**src/rtl/pc_pkg.sv**
```systemverilog
// Shared types and constants for the program-counter unit.
package pc_pkg;

  typedef enum logic [1:0] {
    BOOT = 2'd0,
    RUN  = 2'd1,
    PEND = 2'd2
  } pc_state_t;

  localparam int unsigned DEFAULT_INSTR_BYTES = 4;

  // Shift that turns a word offset into a byte offset.
  function automatic int unsigned log2_bytes(input int unsigned bytes);
    return $clog2(bytes);
  endfunction

  localparam int unsigned INSTR_SHIFT = log2_bytes(DEFAULT_INSTR_BYTES);

  localparam logic [31:0] DEFAULT_RESET_VECTOR = 32'h0000_0000;
  localparam logic [31:0] DEFAULT_EXC_VECTOR   = 32'h8000_0180;

endpackage

```
**src/rtl/pc_next_sel.sv**
```systemverilog
// Combinational next-PC arithmetic: sequential increment, branch target,
// aligned jump target, and jump-over-branch target selection.
module pc_next_sel
  import pc_pkg::*;
#(
  parameter int unsigned WIDTH       = 32,
  parameter int unsigned INSTR_BYTES = DEFAULT_INSTR_BYTES
) (
  input  logic [WIDTH-1:0] pc,
  input  logic [WIDTH-1:0] branch_offset,
  input  logic [WIDTH-1:0] jump_target,
  input  logic             jump,
  output logic [WIDTH-1:0] pc_plus4,
  output logic [WIDTH-1:0] redirect_target
);

  localparam int unsigned      SHIFT      = log2_bytes(INSTR_BYTES);
  localparam logic [WIDTH-1:0] ALIGN_MASK = ~WIDTH'(INSTR_BYTES - 1);

  logic [WIDTH-1:0] branch_target;
  logic [WIDTH-1:0] jump_aligned;

  // All sums wrap modulo 2^WIDTH; a jump always beats a branch.
  always_comb begin
    pc_plus4        = pc + WIDTH'(INSTR_BYTES);
    branch_target   = pc_plus4 + (branch_offset << SHIFT);
    jump_aligned    = jump_target & ALIGN_MASK;
    redirect_target = jump ? jump_aligned : branch_target;
  end

endmodule

```
**src/rtl/pc_unit.sv**
```systemverilog
// Clocked program counter with stall hold, latched redirect during stall,
// exception vectoring and IF/ID flush pulse.
// Optional macro PC_MISALIGN_CHECK_EN: misaligned jump targets vector to
// EXC_VECTOR and pulse the extra 'misalign' output.
module pc_unit
  import pc_pkg::*;
#(
  parameter int unsigned      WIDTH        = 32,
  parameter logic [WIDTH-1:0] RESET_VECTOR = WIDTH'(DEFAULT_RESET_VECTOR),
  parameter logic [WIDTH-1:0] EXC_VECTOR   = WIDTH'(DEFAULT_EXC_VECTOR),
  parameter int unsigned      INSTR_BYTES  = DEFAULT_INSTR_BYTES
) (
  input  logic             clk,
  input  logic             reset,
  input  logic             stall,
  input  logic             branch_taken,
  input  logic [WIDTH-1:0] branch_offset,
  input  logic             jump,
  input  logic [WIDTH-1:0] jump_target,
  input  logic             exception,
  output logic [WIDTH-1:0] pc,
  output logic [WIDTH-1:0] pc_plus4,
  output logic             valid,
  output logic             flush,
  output logic             pending
`ifdef PC_MISALIGN_CHECK_EN
  ,
  output logic             misalign
`endif
);

  pc_state_t        state_q, state_d;
  logic [WIDTH-1:0] pc_q, pc_d;
  logic [WIDTH-1:0] target_q, target_d;
  logic             valid_q, valid_d;
  logic             flush_q, flush_d;
  logic             pending_q, pending_d;
  logic [WIDTH-1:0] redirect_target;
  logic             redirect;

`ifdef PC_MISALIGN_CHECK_EN
  localparam logic [WIDTH-1:0] LOW_MASK = WIDTH'(INSTR_BYTES - 1);
  logic misalign_q, misalign_d;
  logic pend_mis_q, pend_mis_d;
  logic jump_mis;
  assign jump_mis = (jump_target & LOW_MASK) != '0;
`endif

  pc_next_sel #(
    .WIDTH       (WIDTH),
    .INSTR_BYTES (INSTR_BYTES)
  ) u_next_sel (
    .pc              (pc_q),
    .branch_offset   (branch_offset),
    .jump_target     (jump_target),
    .jump            (jump),
    .pc_plus4        (pc_plus4),
    .redirect_target (redirect_target)
  );

  assign redirect = jump | branch_taken;

  // Next-state and next-register values; flush/misalign default low so they pulse.
  always_comb begin
    state_d   = state_q;
    pc_d      = pc_q;
    target_d  = target_q;
    valid_d   = valid_q;
    flush_d   = 1'b0;
    pending_d = pending_q;
`ifdef PC_MISALIGN_CHECK_EN
    misalign_d = 1'b0;
    pend_mis_d = pend_mis_q;
`endif
    case (state_q)
      BOOT: begin
        valid_d = 1'b1;
        state_d = RUN;
      end
      RUN: begin
        if (exception) begin
          pc_d    = EXC_VECTOR;
          flush_d = 1'b1;
        end else if (redirect && !stall) begin
          flush_d = 1'b1;
          pc_d    = redirect_target;
`ifdef PC_MISALIGN_CHECK_EN
          if (jump && jump_mis) begin
            pc_d       = EXC_VECTOR;
            misalign_d = 1'b1;
          end
`endif
        end else if (redirect) begin
          target_d  = redirect_target;
          pending_d = 1'b1;
          state_d   = PEND;
`ifdef PC_MISALIGN_CHECK_EN
          pend_mis_d = jump && jump_mis;
`endif
        end else if (!stall) begin
          pc_d = pc_plus4;
        end
      end
      PEND: begin
        if (exception || !stall) begin
          flush_d   = 1'b1;
          pending_d = 1'b0;
          state_d   = RUN;
          pc_d      = exception ? EXC_VECTOR : target_q;
`ifdef PC_MISALIGN_CHECK_EN
          // The misalignment of a latched jump is only acted on at release.
          if (!exception && pend_mis_q) begin
            pc_d       = EXC_VECTOR;
            misalign_d = 1'b1;
          end
          pend_mis_d = 1'b0;
`endif
        end
      end
      default: state_d = BOOT;
    endcase
  end

  // State and output registers with asynchronous reset.
  always_ff @(posedge clk or posedge reset) begin
    if (reset) begin
      state_q   <= BOOT;
      pc_q      <= RESET_VECTOR;
      target_q  <= '0;
      valid_q   <= 1'b0;
      flush_q   <= 1'b0;
      pending_q <= 1'b0;
`ifdef PC_MISALIGN_CHECK_EN
      misalign_q <= 1'b0;
      pend_mis_q <= 1'b0;
`endif
    end else begin
      state_q   <= state_d;
      pc_q      <= pc_d;
      target_q  <= target_d;
      valid_q   <= valid_d;
      flush_q   <= flush_d;
      pending_q <= pending_d;
`ifdef PC_MISALIGN_CHECK_EN
      misalign_q <= misalign_d;
      pend_mis_q <= pend_mis_d;
`endif
    end
  end

  assign pc      = pc_q;
  assign valid   = valid_q;
  assign flush   = flush_q;
  assign pending = pending_q;
`ifdef PC_MISALIGN_CHECK_EN
  assign misalign = misalign_q;
`endif

endmodule

```
**config.mk**
```make
export PLATFORM = ihp-sg13g2
export DESIGN_NAME = pc_unit
export DESIGN_NICKNAME = d
export VERILOG_FILES = /design/src/rtl/pc_pkg.sv /design/src/rtl/pc_next_sel.sv /design/src/rtl/pc_unit.sv
export SDC_FILE = /design/constraint.sdc
export NUM_CORES = 1
export LEC_CHECK = 0
export BUFFER_PORTS_ARGS = -buffer_cell sg13g2_buf_2
export CORE_MARGIN = 22
export CORE_UTILIZATION = 40
export DETAILED_ROUTE_END_ITERATION = 16
export PLACE_DENSITY = 0.68
export SYNTH_ARGS = -nofsm -noshare
export SYNTH_HDL_FRONTEND = slang
export SYNTH_SLANG_ARGS = --single-unit
```
**constraint.sdc**
```tcl
create_clock -name clk -period 9.2 [get_ports clk]
set_input_delay 1.84 -clock clk [delete_from_list [all_inputs] [get_ports clk]]
set_output_delay 1.84 -clock clk [all_outputs]
set_load 0.02 [all_outputs]
```
==> results of run 1 <==
## cell usage after synthesis (all sizes together) (5+ instances only)
| cell type | count |
|---|---|
| xor2 | 22 |
| nand2b | 16 |
| a21o | 18 |
| and3 | 7 |
| nor4 | 9 |
| or3 | 6 |
| nand3 | 23 |
| o21ai | 100 |
| nand3b | 10 |
| nor2 | 81 |
| a21oi | 66 |
| a221oi | 21 |
| nand4 | 23 |
| or4 | 5 |
| inv | 53 |
| dfrbpq | 69 |
| mux2 | 37 |
| nor3 | 27 |
| nand2 | 94 |
| xnor2 | 64 |
| or2 | 14 |
| and2 | 18 |
| buf | 94 |
| nor2b | 13 |
| a22oi | 21 |
## metrics by stage
step / hold WS, ns / area (µm²) / setup slack [ns] / util
2_1_floorplan: 0.262 / 12200 / 4.46 / -
3_3_place_gp: 0.273 / 12700 / 3.76 / 0.429
3_5_place_dp: 0.278 / 12700 / 3.70 / 0.429
4_1_cts: 0.286 / 13500 / 3.98 / 0.456
5_1_grt: 0.298 / 13500 / 3.67 / 0.456
6_report: 0.284 / 13500 / 3.94 / 0.456
## area by class of cell
class | count | area, µm² | share of cell area
Multi-Input combinational cell | 699 | 7300 | 0.540
Clock buffer | 17 | 749 | 0.0554
Sequential cell | 69 | 3380 | 0.250
Clock inverter | 11 | 59.9 | 0.00443
Timing Repair Buffer | 208 | 1750 | 0.129
Inverter | 53 | 288 | 0.0213
## final timing paths
check                                   from         end  slack (ns)  depth (start not counted)
min                                    valid       valid        0.28                          2
min in group asynchronous              reset       pc[0]        1.93                          2
max                        branch_offset[11]      pc[29]        3.94                         19
min reg2reg                            valid       valid        0.28                          2
max reg2reg                            pc[8]      pc[29]        4.63                         18
max in group asynchronous              reset  state_q[0]        6.49                          5
## cell families (layout without fill, tap and decap cells)
logic type / after synthesis / count (layout) / share of synthesized area
AND/OR/NAND/NOR: 350 / 350 / 0.256
buffers and inverters: 147 / 289 / 0.122
flip-flops: 69 / 69 / 0.278
XOR/XNOR: 86 / 86 / 0.103
multiplexers: 37 / 37 / 0.0552
AO/OA/AOI/OAI: 226 / 226 / 0.187
## power by group through the flow
stage               Combinational [W]  Clock (W)  Sequential (W)
global placement             0.000430          0        0.000552
detailed placement           0.000437          0        0.000554
CTS                          0.000440   0.000377        0.000551
global route                 0.000483   0.000389        0.000558
finish                       0.000437   0.000373        0.000552
floorplan                    0.000338          0        0.000559
## critical path, stage by stage
cell and delay [ns]:
buf_2 0.08, xnor2_1 0.22, mux2_1 0.22, mux2_1 0.17, or2_1 0.13, a221oi_1 0.28
nor3_1 0.09, a221oi_1 0.33, nor2b_2 0.22, a21o_2 0.11, nand3_1 0.14, a21o_1 0.20
or4_1 0.26, and3_1 0.10, a221oi_1 0.31, nand3_1 0.25, xor2_1 0.16, a221oi_1 0.16
a21o_1 0.14
## routing by layer
metal	GRT usage	share of wire	vias to the layer above	routed length, µm
Metal4	0	0.020	0	570
Metal2	0.188	0.52	3036	14800
Metal1	-	-	3452	-
Metal5	0	0	-	0
Metal3	0.129	0.46	110	13000
## sequential cells by signal (all words and copies together) (netlist names)
signal and cells:
pc 32, target_q 32, state_q 2, flush 1, pending 1, valid 1
==> metrics.txt, run 1 <==
Avg WL per Cell=26.9 µm; Clk pwr share=0.274; Hold Fails Final Rpt=0; row cnt=45; GRT Total Usage=0.0777; Max Freq=190 MHz; postcts setup bufs=0; Flop pwr share=0.405; gpl congestion=0.541; post-synth top area cell=dfrbpq_1; crit path launch type=primary input; initial antenna violation count=0; first-pass GRT wire length=43200 µm; post-synthesis instance total=915; Initial Util=0.410; Via Count=6598; via/cell ratio=6.24; fill cell count=1892; Post-Place Cells=1029; Skew-Pair Late Insertion Delay=0.29 ns; Antenna diodes=0; CTS Buffer Depth=2; die area=0.0477 mm²; Clk pin slew, worst setup/hold paths=0.03 ns; P_sw=0.000405 W; Max-slew headroom=0.775; worst hold path class=reg -> reg; final worst-path cycle share=0.572; DRT Pass-1 Iters=4; cts repair resizes=0; final setup fails=0; Power Total=0.00136 W; fraction of layout cells with a size suffix above 1=0.156; vias in the first global route=6552; Worst EP arrival=5.43 ns; post-route minimum period=5.26 ns; violations in the final reports=fanout limit; CTS tree=built; global route overflow=0; cts hold-fix bufs=0; clk root buf=buf_8; max_cap viols=0; synth top area cells=dfrbpq_1, xnor2_1, o21ai_1, nand2_1, mux2_1; TAP cells=0; Syn Nets=985; sequential area share after synthesis=0.278; post-route ant nets=0; CP max FO=5; class of the most critical setup path=in -> reg; post-route setup TNS=0 ns; Slew Viols, Final=0; Max rail drop VDD=0.00244 V; most common cell after layout, fill and taps aside=buf_2; layout overhead on the synthesized area=11.3%; Die W=218 µm; H-tree levels=4; Logic pwr share=0.321; Yosys reg bits=69; initial DRC count=379; Pwr per Cell Area=101 mW/mm²; core region area=0.0296 mm²; Power Internal=0.000956 W; library cells used by synthesis=38; largest net degree at the start of global routing=17; CTS sink count=69; Tightest Pin Transition=0.565 ns; Synth Cell Area=0.0122 mm²; RSZ-0062 raised after global routing=no; max-fanout violation count=1; Setup Skew=0.00461 ns; Synth top area share=0.278; IO Port Bufs=132; DPL Wire Length=23100 µm; Nets=1118; Setup crit end kind=register; final wirelength=28400 µm; switching share of power=0.298; YS warnings=1; TritonCTS Buffers=17; fin cells=1057; post-synthesis average cell area=13.3 µm²; Die H=218 µm; Crit path required time=9.37 ns; IO Pins=137; most frequent cells in the layout=buf_2, o21ai_1, nand2_1; post-route DRC violation count=0; top_reg_cell synth=dfrbpq_1; outcome=finished, violations left; leak pwr=1070 nW
No activity file was read; power rests on OpenSTA's default activity.
==> run 2: changes to the inputs <==
==> constraint.sdc (replaced) <==
create_clock -name clk -period 5 [get_ports clk]
set_input_delay 1 -clock clk [delete_from_list [all_inputs] [get_ports clk]]
set_output_delay 1 -clock clk [all_outputs]
set_load 0.02 [all_outputs]
==> metrics.txt, run 2 (synthesis gave the netlist of run 1 again) <==
initial DRC count=431 (+14%); post-route minimum period=4.43 ns; final wirelength=28300 µm (-0.23%); Avg WL per Cell=26.7 µm (-0.60%); most frequent cells in the layout=buf_2, o21ai_1, nand2_1; hold path cells=2 (unchanged); Pwr per Cell Area=185 mW/mm² (+84%); Via Count=6520 (-1.2%); Setup crit end kind=register; Antenna diodes=0 (unchanged); Slew Viols, Final=0 (unchanged); crit path launch type=primary input; Placement Setup Slack=0.345 ns (-3.36 ns); final setup fails=0 (unchanged); outcome=finished, violations left; CTS Buffer Depth=2 (unchanged); fill cell count=1866 (-1.4%); fraction of layout cells with a size suffix above 1=0.156 (-0.000589); DRT Pass-1 Iters=4 (unchanged); Initial Util=0.410 (unchanged); TritonCTS Buffers=17 (unchanged); routed length on Metal4=533 µm (-6.5%); post-route DRC violation count=0 (unchanged); GRT Total Usage=0.0787 (+0.00102); post-route setup TNS=0 ns (unchanged); post-route ant nets=0 (unchanged); DR WL Metal3=13300 µm (+1.6%); leak pwr=1070 nW (+0.34%); r2r setup slk=0.74 ns (-3.89 ns); initial antenna violation count=0 (unchanged); IO Port Bufs=132 (unchanged); Worst Hold End=target_q[0]; class of the most critical setup path=in -> reg; Hold Fails Final Rpt=0 (unchanged); worst reg2reg path endpoint=pc[29]; Max-slew headroom=0.784 (+0.00927); Die H=218 µm (unchanged); Max rail drop VDD=0.00260 V (+6.7%); Setup Skew=0.00581 ns (+0.00120 ns); Die W=218 µm (unchanged); final worst-path cycle share=0.885; hold path startpoint=target_q[0]; max_cap viols=0 (unchanged); Nets=1122 (+0.36%); row cnt=45 (unchanged); RSZ-0062 raised after global routing=no; Skew-Pair Late Insertion Delay=0.29 ns (about the same); R2R depth=19 (+1); CP max FO=5 (unchanged); clk root buf=buf_8; Max Freq=226 MHz; via/cell ratio=6.15 (-1.6%); Hold WS=0.284 ns (-0.000486 ns); core region area=0.0296 mm² (unchanged); vias in the first global route=6641 (+1.4%); global route overflow=0 (unchanged); cts hold-fix bufs=0 (unchanged); CTS sink count=69 (unchanged); layout overhead on the synthesized area=11.5%; Clk pin slew, worst setup/hold paths=0.03 ns (about the same); Tightest Pin Transition=0.541 ns (-0.0232 ns); violations in the final reports=fanout limit; largest net degree at the start of global routing=17 (unchanged); gpl congestion=0.546 (+0.81%); Power Total=0.00251 W (+84%); TAP cells=0 (unchanged); Worst Slack Setup Final=0.574 ns (-3.37 ns); postcts setup bufs=0 (unchanged); die area=0.0477 mm² (unchanged); fin cells=1061 (+0.38%); wire length on Metal2=14500 µm (-1.6%); cts repair resizes=0 (unchanged); worst hold path class=reg -> reg; first-pass GRT wire length=43900 µm (+1.7%); Crit path required time=5.17 ns (-4.20 ns); CTS tree=built; RR Startpoint=pc[2]; DPL Wire Length=23100 µm (about the same); Top Layer Used=Metal4; IO Pins=137 (unchanged); H-tree levels=4 (unchanged); Worst EP arrival=4.60 ns (-0.83 ns); max-fanout violation count=1 (unchanged); most common cell after layout, fill and taps aside=buf_2; Post-Place Cells=1033 (+0.39%)
-- run 2: cell count changes in the layout (fill, tap and decap cells not counted) --
cell	before	now
buf_1	76	80
-- run 2: layout make-up --
cell class                 instances  area (µm²)  area share
multi-input combinational        699        7300       0.538
clock inverter                    11        59.9     0.00442
inverter                          53         288      0.0213
clock buffer                      17         749      0.0553
sequential                        69        3380       0.249
timing repair buffer             212        1780       0.131
-- run 2: worst max path at each step --
stage / start / end / cells after the start
3_5_place_dp: branch_offset[2] / pc[29] / 19
5_1_grt: branch_offset[11] / pc[29] / 19
2_1_floorplan: branch_offset[1] / pc[29] / 22
3_3_place_gp: branch_offset[2] / pc[29] / 19
6_report: branch_offset[2] / pc[29] / 19
4_1_cts: branch_offset[2] / pc[29] / 19
-- run 2: stage by stage --
stage          cell area [µm²]  utilization
6_report                 13600        0.457
5_1_grt                  13600        0.457
4_1_cts                  13600        0.457
3_5_place_dp             12700        0.430
3_3_place_gp             12700        0.430
2_1_floorplan            12200            -
-- run 2: report_power, final --
part / internal, W / total (W) / switching (W)
logic: 0.000331 / 0.000799 / 0.000468
registers: 0.000944 / 0.00102 / 0.0000749
clock network: 0.000485 / 0.000689 / 0.000204
total: 0.00176 / 0.00251 / 0.000747
-- run 2: worst max-delay path: stages --
cell,delay [ns]
buf_2,0.08
a21oi_1,0.07
a221oi_1,0.32
a221oi_1,0.17
or3_1,0.20
nor2_1,0.13
a22oi_1,0.21
a221oi_1,0.37
nor2b_2,0.23
a21o_2,0.11
nand3_1,0.13
a21o_1,0.20
or4_1,0.27
and3_1,0.10
a221oi_1,0.32
nand3_1,0.25
xor2_1,0.16
a221oi_1,0.14
a21o_1,0.13
-- run 2: metal layers --
metal   track usage  vias to the layer above
Metal4            0                        0
Metal3        0.132                       98
Metal5            0                        -
Metal1            -                     3463
Metal2        0.188                     2959
==> run 3: changes to the inputs <==
--- a/config.mk
+++ b/config.mk
@@ -6,6 +6,7 @@
 export NUM_CORES = 1
 export LEC_CHECK = 0
 export BUFFER_PORTS_ARGS = -buffer_cell sg13g2_buf_2
+export CORE_ASPECT_RATIO = 0.6
 export CORE_MARGIN = 22
 export CORE_UTILIZATION = 40
 export DETAILED_ROUTE_END_ITERATION = 16
==> metrics.txt, run 3 (synthesis gave the netlist of run 1 again) <==
Worst EP arrival=4.79 ns (+0.19 ns); GRT Total Usage=0.0816 (+0.00287); vias in the first global route=6977 (+5.1%); post-route setup TNS=0 ns (unchanged); CP max FO=8 (+3); fraction of layout cells with a size suffix above 1=0.156 (+0.000294); Placement Setup Slack=0.301 ns (-0.0432 ns); global route overflow=0 (unchanged); RSZ-0062 raised after global routing=no; DRT Pass-1 Iters=5 (+1); Logic pwr share=0.322 (+0.003); Hold WS=0.281 ns (-0.00301 ns); most frequent cells in the layout=buf_2, o21ai_1, nand2_1; DPL Wire Length=24200 µm (+4.7%); via/cell ratio=6.24 (+1.6%); H-tree levels=4 (unchanged); Power Total=0.00252 W (+0.44%); Crit path required time=5.18 ns (about the same); CTS Buffer Depth=2 (unchanged); CTS tree=built; cts repair resizes=0 (unchanged); clk root buf=buf_8; violations in the final reports=fanout limit; Via Count=6609 (+1.4%); TritonCTS Buffers=17 (unchanged); Avg WL per Cell=28.2 µm (+5.5%); outcome=finished, violations left; Clk pin slew, worst setup/hold paths=0.03 ns (about the same); Hold Fails Final Rpt=0 (unchanged); post-route ant nets=0 (unchanged); Tightest Pin Transition=0.806 ns (+0.264 ns); postcts setup bufs=0 (unchanged); Flop pwr share=0.404 (-0.002); core region area=0.0297 mm² (+0.28%); row cnt=35 (-22%); largest net degree at the start of global routing=17 (unchanged); final worst-path cycle share=0.921 (+0.0363); die area=0.0482 mm² (+1.1%); Power Internal=0.00176 W (about the same); final setup fails=0 (unchanged); layout overhead on the synthesized area=11.4%; IO Pins=137 (unchanged); Slew Viols, Final=0 (unchanged); final wirelength=29800 µm (+5.3%); class of the most critical setup path=reg -> reg; most common cell after layout, fill and taps aside=buf_2; Max Freq=217 MHz (-3.9%); IO Port Bufs=132 (unchanged); worst hold path class=reg -> reg; first-pass GRT wire length=46000 µm (+4.7%); Worst Slack Setup Final=0.393 ns (-0.181 ns); Clk pwr share=0.274 (about the same); Nets=1120 (-0.18%); initial antenna violation count=0 (unchanged); Setup Skew=0.00563 ns (-0.000177 ns); Initial Util=0.409 (-0.00113); Metal2 Track Usage GR=0.183 (-0.00561); Max rail drop VDD=0.00280 V (+7.4%); P_sw=0.000758 W (+1.5%); Pwr per Cell Area=186 mW/mm² (+0.55%); TAP cells=0 (unchanged); max_cap viols=0 (unchanged); Skew-Pair Late Insertion Delay=0.30 ns (about the same); cts hold-fix bufs=0 (unchanged); leak pwr=1070 nW (-0.32%); post-route DRC violation count=0 (unchanged); Die H=179 µm (-18%); initial DRC count=349 (-19%); Die W=269 µm (+23%); Core Util, Final=0.456 (-0.00174); gpl congestion=0.527 (-3.5%); grt Metal4 use=0 (unchanged); CTS sink count=69 (unchanged); Metal3 usage in global routing=0.147 (+0.0150); switching share of power=0.301 (+0.00325); Setup crit end kind=register; max-fanout violation count=1 (unchanged); post-route minimum period=4.61 ns (+0.181 ns); Max-slew headroom=0.679 (-0.105); r2r setup slk=0.39 ns (-0.35 ns); crit path launch type=register; Antenna diodes=0 (unchanged); grt peak-use layer=Metal2
run 3: critical path, cell delays in order (launching register included):
cell and delay [ns]:
dfrbpq_1 0.27, nand4_1 0.50, nor4_2 0.49, and3_2 0.26, nand2_1 0.10, xnor2_1 0.34
nor3_1 0.12, a221oi_1 0.32, nor2b_2 0.22, a21o_2 0.12, nand3_1 0.15, a21o_1 0.21
or4_1 0.26, and3_1 0.12, a221oi_1 0.29, nand3_1 0.28, xor2_1 0.16, a221oi_1 0.15
a21o_1 0.13
run 3: area by class of cell:
cell class / instances / area, µm²
Inverter: 53 / 288
Multi-Input combinational cell: 699 / 7300
Sequential cell: 69 / 3380
Timing Repair Buffer: 210 / 1760
Clock buffer: 17 / 749
Clock inverter: 11 / 59.9
Fill cell: 1919 / 16200
run 3: final timing paths:
path | cells past startpoint | end | from
min in group asynchronous | 2 | flush | reset
worst min-delay path | 2 | target_q[9] | target_q[9]
max in group asynchronous | 6 | pc[21] | reset
worst min register to register | 2 | target_q[9] | target_q[9]
worst max register to register | 18 | pc[29] | pc[8]
worst max-delay path | 18 | pc[29] | pc[8]
run 3: per-layer routing:
layer   share of wire  wire [µm]
Metal2           0.49      14500
Metal4          0.019        565
Metal3           0.49      14700
Metal5         0.0014         42
run 3: metrics by stage:
| stage | std cells | cell area (µm²) |
|---|---|---|
| 2_1_floorplan | 915 | 12200 |
| 3_3_place_gp | 1031 | 12700 |
| 3_5_place_dp | 1031 | 12700 |
| 4_1_cts | 1059 | 13500 |
| 5_1_grt | 1059 | 13500 |
| 6_report | 1059 | 13500 |
run 3: power groups by stage:
stage	logic [W]	clock network [W]	registers [W]
CTS	0.000811	0.000699	0.00102
floorplan	0.000623	0	0.00103
finish	0.000810	0.000690	0.00102
global route	0.000893	0.000721	0.00103
detailed placement	0.000807	0	0.00102
global placement	0.000792	0	0.00102
